--- src/rtl/hamming_sec_encoder_stream_pkg.sv ---
// Shared constants and types for the streaming Hamming SEC encoder.
package hamming_sec_encoder_stream_pkg;

  localparam int DATA_W = 8;
  localparam int CODE_W = 12;
  localparam int PAR_W  = 4;

  // Codeword positions of the parity bits (one-hot positions 1,2,4,8 in 1-based terms).
  localparam int PAR_IDX [PAR_W] = '{0, 1, 3, 7};

  // Codeword position of each data bit d0..d7.
  localparam int DATA_IDX [DATA_W] = '{2, 4, 5, 6, 8, 9, 10, 11};

  // Occupancy of the two-entry output buffer.
  typedef enum logic [1:0] {
    EMPTY = 2'd0,
    ONE   = 2'd1,
    TWO   = 2'd2
  } buf_state_e;

endpackage

--- src/rtl/hamming_sec_encode_comb.sv ---
// Pure combinational 8-bit -> 12-bit Hamming SEC encoder.
module hamming_sec_encode_comb
  import hamming_sec_encoder_stream_pkg::*;
(
  input  logic [DATA_W-1:0] data,
  output logic [CODE_W-1:0] code
);

  // Scatter data bits, then each parity bit covers every position whose
  // 1-based index shares its one-hot bit.
  always_comb begin
    code = '0;
    for (int i = 0; i < DATA_W; i++) code[DATA_IDX[i]] = data[i];
    for (int k = 0; k < PAR_W; k++) begin
      for (int j = 0; j < CODE_W; j++) begin
        if ((j != PAR_IDX[k]) && (((j + 1) & (PAR_IDX[k] + 1)) != 0))
          code[PAR_IDX[k]] = code[PAR_IDX[k]] ^ code[j];
      end
    end
  end

endmodule

--- src/rtl/hamming_sec_encoder_stream.sv ---
// Streaming Hamming SEC encoder with 2-entry skid buffer, one-shot error
// injection and a delivered-word counter.
module hamming_sec_encoder_stream
  import hamming_sec_encoder_stream_pkg::*;
#(
  parameter int CNT_W = 16
) (
  input  logic              clk,
  input  logic              rst_n,
  input  logic              in_valid,
  output logic              in_ready,
  input  logic [DATA_W-1:0] in_data,
  output logic              out_valid,
  input  logic              out_ready,
  output logic [CODE_W-1:0] out_code,
  output logic              out_injected,
  input  logic              inj_arm,
  input  logic [3:0]        inj_pos,
  output logic              inj_pending,
  input  logic              clr_count,
  output logic [CNT_W-1:0]  word_count
);

  buf_state_e        state, state_nxt;
  logic [CODE_W-1:0] enc_code, acc_code, main_code, skid_code;
  logic              acc_inj, main_inj, skid_inj;
  logic [3:0]        inj_pos_q;
  logic              accept, hs, load_main, load_skid;

  hamming_sec_encode_comb u_enc (
    .data (in_data),
    .code (enc_code)
  );

  assign accept       = in_valid & in_ready;
  assign hs           = out_valid & out_ready;
  assign out_valid    = (state != EMPTY);
  assign out_code     = main_code;
  assign out_injected = main_inj;

  // Out-of-range positions still consume the pending injection but flip nothing.
  assign acc_inj  = inj_pending && (inj_pos_q < 4'(CODE_W));
  assign acc_code = enc_code ^ (acc_inj ? (CODE_W'(1) << inj_pos_q) : '0);

  // Main reloads on first fill, on pass-through, or when the skid drains into it.
  assign load_main = ((state == EMPTY) && accept) ||
                     ((state == ONE) && accept && hs) ||
                     ((state == TWO) && hs);
  assign load_skid = (state == ONE) && accept && !hs;

  // Buffer occupancy next-state.
  always_comb begin
    state_nxt = state;
    case (state)
      EMPTY:   if (accept) state_nxt = ONE;
      ONE: begin
        if (accept && !hs)      state_nxt = TWO;
        else if (!accept && hs) state_nxt = EMPTY;
      end
      TWO:     if (hs) state_nxt = ONE;
      default: state_nxt = EMPTY;
    endcase
  end

  // State register; in_ready is registered from the next state.
  always_ff @(posedge clk or negedge rst_n) begin
    if (!rst_n) begin
      state    <= EMPTY;
      in_ready <= 1'b1;
    end else begin
      state    <= state_nxt;
      in_ready <= (state_nxt != TWO);
    end
  end

  // Main and skid data registers.
  always_ff @(posedge clk or negedge rst_n) begin
    if (!rst_n) begin
      main_code <= '0;
      main_inj  <= 1'b0;
      skid_code <= '0;
      skid_inj  <= 1'b0;
    end else begin
      if (load_main) begin
        main_code <= (state == TWO) ? skid_code : acc_code;
        main_inj  <= (state == TWO) ? skid_inj  : acc_inj;
      end
      if (load_skid) begin
        skid_code <= acc_code;
        skid_inj  <= acc_inj;
      end
    end
  end

  // Injection arming: a coincident arm wins over consumption so it targets the next word.
  always_ff @(posedge clk or negedge rst_n) begin
    if (!rst_n) begin
      inj_pending <= 1'b0;
      inj_pos_q   <= '0;
    end else begin
      if (accept) inj_pending <= 1'b0;
      if (inj_arm) begin
        inj_pending <= 1'b1;
        inj_pos_q   <= inj_pos;
      end
    end
  end

  // Delivered-word counter; clear beats increment.
  always_ff @(posedge clk or negedge rst_n) begin
    if (!rst_n)         word_count <= '0;
    else if (clr_count) word_count <= '0;
    else if (hs)        word_count <= word_count + 1'b1;
  end

endmodule

--- config.mk ---
export PLATFORM = asap7
export DESIGN_NAME = hamming_sec_encoder_stream
export DESIGN_NICKNAME = d
export VERILOG_FILES = /design/src/rtl/hamming_sec_encoder_stream_pkg.sv /design/src/rtl/hamming_sec_encode_comb.sv /design/src/rtl/hamming_sec_encoder_stream.sv
export SDC_FILE = /design/constraint.sdc
export NUM_CORES = 1
export LEC_CHECK = 0
export BUFFER_PORTS_ARGS = -buffer_cell BUFx3_ASAP7_75t_R
export CAP_MARGIN = 15
export CORE_MARGIN = 2.5
export CORE_UTILIZATION = 55
export CORNER = WC
export DETAILED_ROUTE_END_ITERATION = 7
export PLACE_DENSITY_LB_ADDON = 0.25
export SLEW_MARGIN = 15
export SYNTH_ARGS = -nofsm -noshare
export SYNTH_HDL_FRONTEND = slang
export SYNTH_SLANG_ARGS = --single-unit
--- constraint.sdc ---
# times in ps, capacitances in fF
create_clock -name clk -period 460 [get_ports clk]
set_input_delay 46 -clock clk [delete_from_list [all_inputs] [get_ports clk]]
set_output_delay 46 -clock clk [all_outputs]
set_load 3 [all_outputs]
# Word-level counts from Yosys, hierarchy flattened
# Cells that the tools add are included.
dict set report classes {
  n_addsub 1
  n_lt_le_gt_ge 1
  n_eq_ne 3
  shifts 1
  mux 12
  bitwise 17
  n_reduce_logical 16
}
# op n
set op_table {}
lappend op_table {{16-bit two-way mux} 2}
lappend op_table {{12-bit two-way mux} 2}
lappend op_table {{16-bit by 1-bit adder with 16-bit output, second input constant} 1}
lappend op_table {{1-bit bitwise XOR} 14}
lappend op_table {{1-bit by 4-bit left shift with 12-bit output, first input constant} 1}
lappend op_table {{12-bit bitwise XOR} 1}
lappend op_table {{1-bit logical AND} 8}
lappend op_table {{2-bit two-way mux} 4}
lappend op_table {{2-bit case mux with 3 select lines} 1}
lappend op_table {{2-bit nonzero test} 3}
lappend op_table {{4-bit < comparator, second input constant} 1}
lappend op_table {{1-bit two-way mux} 3}
lappend op_table {{1-bit AND} 2}
lappend op_table {{2-bit by 1-bit == test with 1-bit output, second input constant} 1}
lappend op_table {{2-bit == test, second input constant} 1}
lappend op_table {{1-bit logical NOT} 2}
lappend op_table {{2-bit logical NOT} 1}
lappend op_table {{1-bit logical OR} 2}
lappend op_table {{2-bit inequality test, second input constant} 1}
dict set report totals {
  reg_bits 50
  in_bits 18
}

# Depth between registers and ports, before layout
# Gate-level depths: netlist of the first run.
dict set report depth {
  depth_word 7
  ltp_mapped 7
  ltp_nobuf 6
}

# By module
# Synthesis of the first run repeated with hierarchy kept, for this count alone.
dict set report hier_totals {
  hier_cells 321
  hier_area_um2 46.977
}
# module instances cells_each area_per_inst_um2 seq_area_each_um2
set modules_own_cells {}
lappend modules_own_cells {hamming_sec_encoder_stream 1 301 44.367 18.954}
lappend modules_own_cells {hamming_sec_encode_comb 1 20 2.610 0.000}

# Worst setup path after synthesis of the first run
# OpenSTA, ideal clock, no wires.
dict set report synth_path {
  path_kind {reg-to-reg}
  startpoint {register word_count[4]}
  endpoint {register word_count[11]}
  arrival_ps 412.0
  required_ps 426.7
  path_slack_ps 14.7
  path_stages_with_launch 7
  path_buffers 1
  synth_period_minus_slack_ps 445.3
  cell_sequence {DFFASRHQNx1 -> OR4x1 -> OR4x1 -> BUFx6f -> OR5x1 -> XNOR2x1 -> AND2x4}
}
dict set report synth_via {
  elab_chain_len 3
}
# item line
set synth_rtl {}
lappend synth_rtl {{start, declared} hamming_sec_encoder_stream.sv:21} ;# output logic [CNT_W-1:0] word_count
lappend synth_rtl {{start signal, assigned} hamming_sec_encoder_stream.sv:113} ;# else if (hs) word_count <= word_count + 1'b1;
lappend synth_rtl {{16-bit by 1-bit adder with 16-bit output} hamming_sec_encoder_stream.sv:113}
lappend synth_rtl {{16-bit two-way mux} hamming_sec_encoder_stream.sv:113}
lappend synth_rtl {{16-bit two-way mux} hamming_sec_encoder_stream.sv:112} ;# else if (clr_count) word_count <= '0;
# No other way between the ends. The select of a mux whose other input is x is not followed.
# A chain may end at the register's enable or synchronous reset.

# Worst setup path after layout of the first run
dict set report layout_path {
  startpoint {register word_count[0]}
  endpoint {register word_count[11]}
}
# Same word-level chain as after synthesis.

==> flow_metrics.env, run 1 <==
export IMPL_outcome="completed"
export IMPL_critPathSlowestCell="DFFASRHQNx1"
export IMPL_setup_viol=0
export IMPL_cts_tree="built"
export IMPL_layout_setup_ws_ps=21.9
export IMPL_layout_common_cells="DFFASRHQNx1 (50), TIEHIx1 (50), BUFx3 (49)"
export IMPL_use_m3_pct=10.9
export IMPL_yosysTopAreaCellShare_pct=45.0
export IMPL_num_rows=31
export IMPL_multiInputGateArea_um2=20.2
export IMPL_slew_headroom_pct=44.0
export IMPL_ant_nets=0
export IMPL_cp_arrival_ps=499
export IMPL_clk_pin_slew_ps=70
export IMPL_p_leak_nw=536
export IMPL_use_m4_pct=2.05
export IMPL_grt_overflow=0
export IMPL_synthTopCellsByArea="DFFASRHQNx1 (45%), XNOR2x2 (9.5%), AND2x2 (5.6%)"
export IMPL_wl_per_cell_um=1.72
export IMPL_final_core_util_pct=72.1
export IMPL_synth_largest_area_cell="DFFASRHQNx1"
export IMPL_grt_use_total_pct=5.37
export IMPL_max_freq_ghz=2.28
export IMPL_coreArea_um2=72.8
export IMPL_critical_path_cell_chain="OR3x2, OR4x1, OR5x1, XNOR2x1, AND2x4"
export IMPL_synthCells=288
export IMPL_dp_slack_ps=30.6
export IMPL_yosysWarnings=1
export IMPL_synthFlopType="DFFASRHQNx1"
export IMPL_vias=2898
export IMPL_grt_busiest_layer="M2"
export IMPL_numCtsBuffers=5
export IMPL_cts_sinks=50
export IMPL_drt_iter0_drc=89
export IMPL_rsz0062_at_grt="no"
export IMPL_cts_resized=0
export IMPL_worstMarginPinSlew_ps=179
export IMPL_async_flop_share_pct=100
export IMPL_final_period_utilization_pct=95.2
export IMPL_finalSetupTns_ps=0
export IMPL_path_class="flop to flop"
export IMPL_regArea_um2=19.0
export IMPL_place_area_um2=50.5
export IMPL_yosysUniqueCellTypes=30
export IMPL_cp_max_fo=6
export IMPL_worstSetupStartpointType="flop"
export IMPL_h_tree_depth=2
export IMPL_p_per_area_nw_per_um2=6910
export IMPL_area_growth_pct=24.4
export IMPL_die_x_um=13.8
export IMPL_design_area_um2=52.4
export IMPL_design_final_nets=432
export IMPL_cpPeakStageDelay_ps=112
export IMPL_grt_max_degree=31
export IMPL_worstHoldPathType="input pin to flop"
export IMPL_firstDrtPassIters=3
export IMPL_io_buffer_count=49
export IMPL_ys_seq_area_share_pct=45.0
export IMPL_hpwl_um=654
export IMPL_critPathRequiredTime_ps=521
export IMPL_grt_first_pass_wirelength_mm=1.35
export IMPL_fin_crit_ps=438
export IMPL_clk_latency_ps=86
export IMPL_die_h_um=13.8
export IMPL_syn_area_um2=42.2
export IMPL_endpoint_kind="flop"
export IMPL_ios=50
export IMPL_initial_core_util_pct=57.9
export IMPL_finClkSkew_ps=8.35
export IMPL_wl_um=822
export IMPL_gp_congestion=0.554
export IMPL_drc=0
export IMPL_holdWs_ps=5.46
export IMPL_routed_via_density=6.08
export IMPL_peakVddDrop_mv=2.43
export IMPL_maxCapViolCount=0
export IMPL_diodes=0
export IMPL_drv_slew=0
export IMPL_drive_gt1_share_pct=39.0
export IMPL_ys_seq_elements=50
export IMPL_syn_avg_cell_area_um2=0.146
export IMPL_fill_cells=405
export IMPL_grt_pass1_vias=2774
export IMPL_die_area_um2=189
export IMPL_cts_root_buf="BUFx2"
export IMPL_hold_viol=0
export IMPL_ctsLongestPathBuffers=2
export IMPL_m2_usage_pct=11.8
[worst max-delay path: cells and delay by family (launching register included)]
| kind | cells | cell delay [ps] |
|---|---|---|
| xor gates and xnor gates | 1 | 26 |
| DFF | 1 | 112 |
| and+or+nand+nor | 4 | 277 |
[layout make-up]
class,instances,share of cell area [%]
Multi-Input combinational cell,181,38.5
Sequential cell,50,36.1
Timing Repair Buffer,84,13.0
Tie cell,50,4.17
Inverter,42,3.56
Tap cell,62,3.45
Clock buffer,6,0.834
Clock inverter,2,0.306
[synthesized netlist by cell type, drive strengths merged, types with 2 or more instances]
library cell  instances
OR4                   4
OA211                 4
DFFASRHQN            50
AO21                 19
XNOR2                28
OR5                   7
AND3                 10
OAI22                 8
NOR3                  2
OA21                  5
OR3                  10
XOR2                  4
AND5                  5
AND2                 28
NAND2                13
NOR2                 10
AOI21                11
INV                  42
AOI22                 2
AND4                  4
BUF                  14
OAI21                 5
[cells by family (layout without fill, tap and decap cells)]
logic type | count (synthesis) | count (layout) | synth area share, %
compound gates | 55 | 55 | 14.5
xor+xnor | 32 | 32 | 12.3
buf+inv | 56 | 134 | 7.02
flops | 50 | 50 | 45.0
other cells | 1 | 50 | 0.104
simple gates | 94 | 94 | 21.1
[routing by layer]
layer / routed length, um / up-vias / share of wire (%)
M7: 0 / - / 0
M6: 0 / 0 / 0
M5: 25 / 0 / 3.0
M4: 83 / 35 / 10
M3: 408 / 156 / 50
M2: 305 / 1559 / 37
M1: - / 1148 / -
[flip-flops by register name, summed over array words and instances (netlist names)]
name / cells
in_ready: 1
inj_pending: 1
inj_pos_q: 4
out_code: 12
out_injected: 1
skid_code: 12
skid_inj: 1
state: 2
word_count: 16
[path summary, 6_finish.rpt]
path	start	to	slack [ps]	depth (start not counted)
worst min register to register	out_code[6]$_DFFE_PN0P_	out_code[6]$_DFFE_PN0P_	79	1
worst max-delay path	word_count[0]$_DFFE_PN0P_	word_count[11]$_DFFE_PN0P_	22	5
min in group asynchronous	rst_n	skid_code[11]$_DFFE_PN0P_	9	3
worst min-delay path	clr_count	word_count[8]$_DFFE_PN0P_	5	4
max in group asynchronous	rst_n	word_count[3]$_DFFE_PN0P_	319	4
worst max register to register	word_count[0]$_DFFE_PN0P_	word_count[11]$_DFFE_PN0P_	22	5
[through the flow]
step | cells | total power, mW
5_1_grt | 477 | 0.378
2_1_floorplan | 337 | 0.277
3_5_place_dp | 450 | 0.321
3_3_place_gp | 450 | 0.318
6_report | 477 | 0.363
4_1_cts | 477 | 0.366
[where the power goes]
group / leakage (nW) / switching [mW] / total [mW] / internal [mW]
registers: 115 / 0.0228 / 0.152 / 0.129
logic: 413 / 0.0850 / 0.167 / 0.0817
clock network: 8.13 / 0.0315 / 0.0437 / 0.0122
[timing repair]
item | 4_1_cts | 5_1_grt
hold endpoints to repair | 44 | 0
hold buffers | 19 | 0
setup buffers | 0 | 0
No activity file was read; power rests on OpenSTA's default activity.
==> inputs of run 2 (changes only) <==
Settings changed: BUFFER_PORTS_ARGS -buffer_cell BUFx3_ASAP7_75t_R to default, CTS_CLUSTER_SIZE from default to 20, DONT_BUFFER_PORTS from default to 1.
==> run 2 against run 1 <==
Compared with the run above:
- global-route usage decreased by 0.11 points
- critical endpoint unchanged
- critical path depth unchanged
- clock power increased by 2%
- largest cell class unchanged
- cell area decreased by 5.4%
- via count decreased by 1.9%
- critical path type unchanged
- highest routed layer unchanged
==> flow_metrics.env, run 2 (synthesis results as in run 1) <==
export IMPL_ctsLongestPathBuffers=2
export IMPL_p_per_area_nw_per_um2=6840
export IMPL_ios=50
export IMPL_hold_buffers=32
export IMPL_largest_register_ffs=16
export IMPL_routed_wl_m3_um=382
export IMPL_clk_pin_slew_ps=74
export IMPL_place_area_um2=46.3
export IMPL_hpwl_um=612
export IMPL_die_h_um=13.8
export IMPL_worstMarginPinSlew_ps=165
export IMPL_dp_cells=403
export IMPL_path_class="flop to flop"
export IMPL_grt_first_pass_wirelength_mm=1.33
export IMPL_worstSetupStartpointType="flop"
export IMPL_finalSetupTns_ps=0
export IMPL_layout_common_cells="BUFx2 (55), DFFASRHQNx1 (50), TIEHIx1 (50)"
export IMPL_cp_arrival_ps=507
export IMPL_critical_path_cell_chain="OR3x2, OR4x1, OR5x1, XNOR2x1, AND2x4"
export IMPL_wl_per_cell_um=1.84
export IMPL_drv_slew=0
export IMPL_finClkSkew_ps=9.36
export IMPL_rsz0062_at_grt="no"
export IMPL_design_area_um2=49.6
export IMPL_slew_headroom_pct=48.5
export IMPL_final_period_utilization_pct=96.3
export IMPL_peakVddDrop_mv=2.04
export IMPL_crit_family="simple AND/OR/NAND/NOR gates"
export IMPL_regMostFlops="word_count"
export IMPL_gp_congestion=0.562
export IMPL_drt_iter0_drc=54
export IMPL_num_rows=31
export IMPL_worstHoldPathType="input pin to flop"
export IMPL_layout_commonest_cell="BUFx2"
export IMPL_critPathSlowestCell="DFFASRHQNx1"
export IMPL_grt_overflow=0
export IMPL_hold_viol=0
export IMPL_cts_sinks=50
export IMPL_wl_um=820
export IMPL_outcome="completed"
export IMPL_grt_use_total_pct=5.26
export IMPL_grt_max_degree=50
export IMPL_crit_buf_inv=0
export IMPL_wl_m2_um=300
export IMPL_drive_gt1_share_pct=33.9
export IMPL_maxCapViolCount=0
export IMPL_endpoint_kind="flop"
export IMPL_die_area_um2=189
export IMPL_numCtsBuffers=5
export IMPL_cts_tree="built"
export IMPL_p_leak_nw=460
export IMPL_setup_viol=0
export IMPL_cpPeakStageDelay_ps=115
export IMPL_coreArea_um2=72.8
export IMPL_grt_pass1_vias=2569
export IMPL_initial_core_util_pct=57.9
export IMPL_ant_nets=0
export IMPL_fin_cells=445
export IMPL_top_layer="M5"
export IMPL_vias=2844
export IMPL_area_growth_pct=17.7
export IMPL_cts_root_buf="BUFx2"
export IMPL_dr_wl_m4_um=99
export IMPL_die_x_um=13.8
export IMPL_drc=0
export IMPL_io_buffer_count=0
export IMPL_cts_setup_buffers=0
export IMPL_routed_via_density=6.39
export IMPL_diodes=0
export IMPL_design_final_nets=400
export IMPL_cp_max_fo=6
export IMPL_clk_latency_ps=86
export IMPL_critPathRequiredTime_ps=524
export IMPL_h_tree_depth=2
export IMPL_max_freq_ghz=2.26
export IMPL_fin_crit_ps=443
export IMPL_firstDrtPassIters=4
[run 2: layer usage]
layer / global-route usage, % / vias to the layer above
M1: - / 1084
M2: 11.4 / 1524
M3: 10.2 / 196
M4: 2.50 / 40
M5: 1.50 / 0
M6: 0 / 0
M7: 0 / -
[run 2: metrics by stage]
stage	worst slack [ps]	util [%]	hold WS [ps]	total power, mW
floorplan	14.7	-	3.16	0.277
global placement	34.5	63.7	13.7	0.290
detailed placement	24.8	63.7	16.7	0.292
CTS	15.8	68.0	1.03	0.341
global route	4.03	68.2	1.80	0.354
finish	17.2	68.2	1.30	0.340
[run 2: layout make-up]
class,count,area (um2)
tie,50,2.19
multi-input combinational,181,20.2
fill,412,23.2
clock inverter,2,0.160
tap,62,1.81
inverter,42,1.87
sequential,50,19.0
clock buffer,6,0.437
timing repair buffer,52,4.01
[run 2: worst reg2reg max path, stage by stage, from the launching register on]
cell,delay [ps]
DFFASRHQNx1,115
OR3x2,67
OR4x1,86
OR5x1,95
XNOR2x1,26
AND2x4,33
[run 2: final timing paths]
| path | endpoint | start | cells after the start | slack, ps |
|---|---|---|---|---|
| min reg2reg | out_code[2]$_DFFE_PN0P_ | out_code[2]$_DFFE_PN0P_ | 1 | 80 |
| max reg2reg | word_count[11]$_DFFE_PN0P_ | word_count[0]$_DFFE_PN0P_ | 5 | 17 |
| min | word_count[12]$_DFFE_PN0P_ | clr_count | 2 | 1 |
| min in group asynchronous | in_ready$_DFF_PN1_ | rst_n | 4 | 6 |
| max | word_count[11]$_DFFE_PN0P_ | word_count[0]$_DFFE_PN0P_ | 5 | 17 |
| max in group asynchronous | word_count[2]$_DFFE_PN0P_ | rst_n | 5 | 343 |
[run 2: where the power goes]
part,internal (mW),switching [mW]
combinational,0.0635,0.0796
sequential,0.129,0.0228
clock,0.0122,0.0323
total,0.204,0.135
==> inputs of run 3 (changes only) <==
Settings changed: CORE_MARGIN 2.5 to 3, PLACE_DENSITY from default to 0.73, PLACE_DENSITY_LB_ADDON 0.25 to default.
==> run 3 against run 2 <==
Compared with the run above:
- register-to-register slack about the same
- die area up 15%
- largest power group unchanged
- clock power up 17%
- highest routed layer unchanged
- power up 2.6%
- sequential power about the same
- core utilization down 0.20 points
- wire length up 4.9%
- fmax up 0.22%
- cell area down 0.29%
- non-clock buffer count down 4
- setup slack better by 0.96 ps
- via count down 1.5%
- largest cell class unchanged
==> flow_metrics.env, run 3 (synthesis results as in run 1) <==
export IMPL_outcome="completed"
export IMPL_firstDrtPassIters=2
export IMPL_setup_viol=0
export IMPL_path_depth=5
export IMPL_path_class="flop to flop"
export IMPL_coreArea_um2=72.8
export IMPL_design_final_nets=396
export IMPL_gp_congestion=0.547
export IMPL_grt_pass1_vias=2573
export IMPL_hold_viol=0
export IMPL_die_x_um=14.8
export IMPL_largest_register_ffs=16
export IMPL_reg2reg_depth=5
export IMPL_drive_gt1_share_pct=33.2
export IMPL_critical_path_cell_chain="OR3x2, OR4x1, OR5x1, XNOR2x1, AND2x4"
export IMPL_cpPeakStageDelay_ps=116
export IMPL_hold_buffers=30
export IMPL_critPathSlowestCell="DFFASRHQNx1"
export IMPL_cp_max_fo=6
export IMPL_diodes=0
export IMPL_drt_iter0_drc=52
export IMPL_ant_nets=0
export IMPL_die_h_um=14.8
export IMPL_use_m3_pct=9.34
export IMPL_cp_arrival_ps=508
export IMPL_cts_setup_buffers=0
export IMPL_layout_setup_ws_ps=18.1
export IMPL_die_area_um2=218
export IMPL_grt_max_degree=51
export IMPL_finClkSkew_ps=11.4
export IMPL_wl_per_cell_um=1.95
export IMPL_ctsLongestPathBuffers=2
export IMPL_h_tree_depth=2
export IMPL_fin_crit_ps=442
export IMPL_grt_first_pass_wirelength_mm=1.36
export IMPL_wl_um=860
export IMPL_p_per_area_nw_per_um2=7040
export IMPL_holdWs_ps=5.28
export IMPL_slew_headroom_pct=44.4
export IMPL_clk_pin_slew_ps=78
export IMPL_num_rows=31
export IMPL_critPathRequiredTime_ps=526
export IMPL_design_area_um2=49.5
export IMPL_m2_usage_pct=10.5
export IMPL_peakVddDrop_mv=2.27
export IMPL_initial_core_util_pct=57.9
export IMPL_worstSetupStartpointType="flop"
export IMPL_clk_latency_ps=88
export IMPL_drv_slew=0
export IMPL_cts_root_buf="BUFx2"
export IMPL_area_growth_pct=17.4
export IMPL_grt_use_total_pct=4.87
export IMPL_worstHoldPathType="input pin to flop"
export IMPL_routed_via_density=6.35
export IMPL_grt_busiest_layer="M2"
export IMPL_layout_commonest_cell="BUFx2"
export IMPL_rsz0062_at_grt="no"
export IMPL_min_path_cells=4
export IMPL_endpoint_kind="flop"
export IMPL_worstMarginPinSlew_ps=178
export IMPL_max_freq_ghz=2.26
export IMPL_vias=2801
export IMPL_layout_common_cells="BUFx2 (51), DFFASRHQNx1 (50), TIEHIx1 (50)"
export IMPL_use_m4_pct=2.53
export IMPL_finalSetupTns_ps=0
export IMPL_p_leak_nw=459
export IMPL_grt_overflow=0
export IMPL_drc=0
export IMPL_regMostFlops="word_count"
export IMPL_maxCapViolCount=0
export IMPL_final_period_utilization_pct=96.1
export IMPL_cts_sinks=50
export IMPL_crit_family="simple AND/OR/NAND/NOR gates"
export IMPL_numCtsBuffers=5
export IMPL_hpwl_um=658
export IMPL_io_buffer_count=0
export IMPL_ios=50
export IMPL_dp_slack_ps=25.1
export IMPL_place_area_um2=46.3
export IMPL_crit_buf_inv=0
export IMPL_cts_tree="built"
[run 3: cell count changes in the layout (fill, tap and decap cells not counted)]
cell    delta
BUFx3      -1
BUFx2      -4
INVx3      -1
BUFx10     +1
INVx5      +1
[run 3: per-layer routing]
| layer | vias up | wire [um] |
|---|---|---|
| M1 | 1077 | - |
| M2 | 1538 | 313 |
| M3 | 151 | 395 |
| M4 | 35 | 109 |
| M5 | 0 | 41 |
| M6 | 0 | 0 |
| M7 | - | 0 |
[run 3: stage by stage]
step | instances | util (%) | power [mW]
6_report | 441 | 68.0 | 0.348
5_1_grt | 441 | 68.0 | 0.364
4_1_cts | 441 | 68.0 | 0.351
3_5_place_dp | 403 | 63.7 | 0.294
3_3_place_gp | 403 | 63.7 | 0.292
2_1_floorplan | 337 | - | 0.277
[run 3: final cells by class]
class | instances | area (um2)
fillers | 392 | 23.3
well taps | 62 | 1.81
clock inverters | 2 | 0.190
flip-flops and latches | 50 | 19.0
tie cells | 50 | 2.19
repair buffers | 48 | 3.70
clock buffers | 6 | 0.569
inverters | 42 | 1.87
multi-input cells | 181 | 20.2
[run 3: final timing paths]
check / slack [ps] / startpoint / end
max: 18 / word_count[0]$_DFFE_PN0P_ / word_count[11]$_DFFE_PN0P_
min: 5 / out_ready / word_count[10]$_DFFE_PN0P_
max reg2reg: 18 / word_count[0]$_DFFE_PN0P_ / word_count[11]$_DFFE_PN0P_
min reg2reg: 80 / out_code[5]$_DFFE_PN0P_ / out_code[5]$_DFFE_PN0P_
max in group asynchronous: 369 / rst_n / in_ready$_DFF_PN1_
min in group asynchronous: 7 / rst_n / out_code[5]$_DFFE_PN0P_
[run 3: worst register-to-register path: stages, from the launching register on]
cell	delay, ps
DFFASRHQNx1	116
OR3x2	68
OR4x1	85
OR5x1	95
XNOR2x1	26
AND2x4	32
[run 3: report_power, final]
part	internal, mW	switching [mW]
Combinational	0.0632	0.0813
Clock	0.0183	0.0338
Sequential	0.129	0.0224
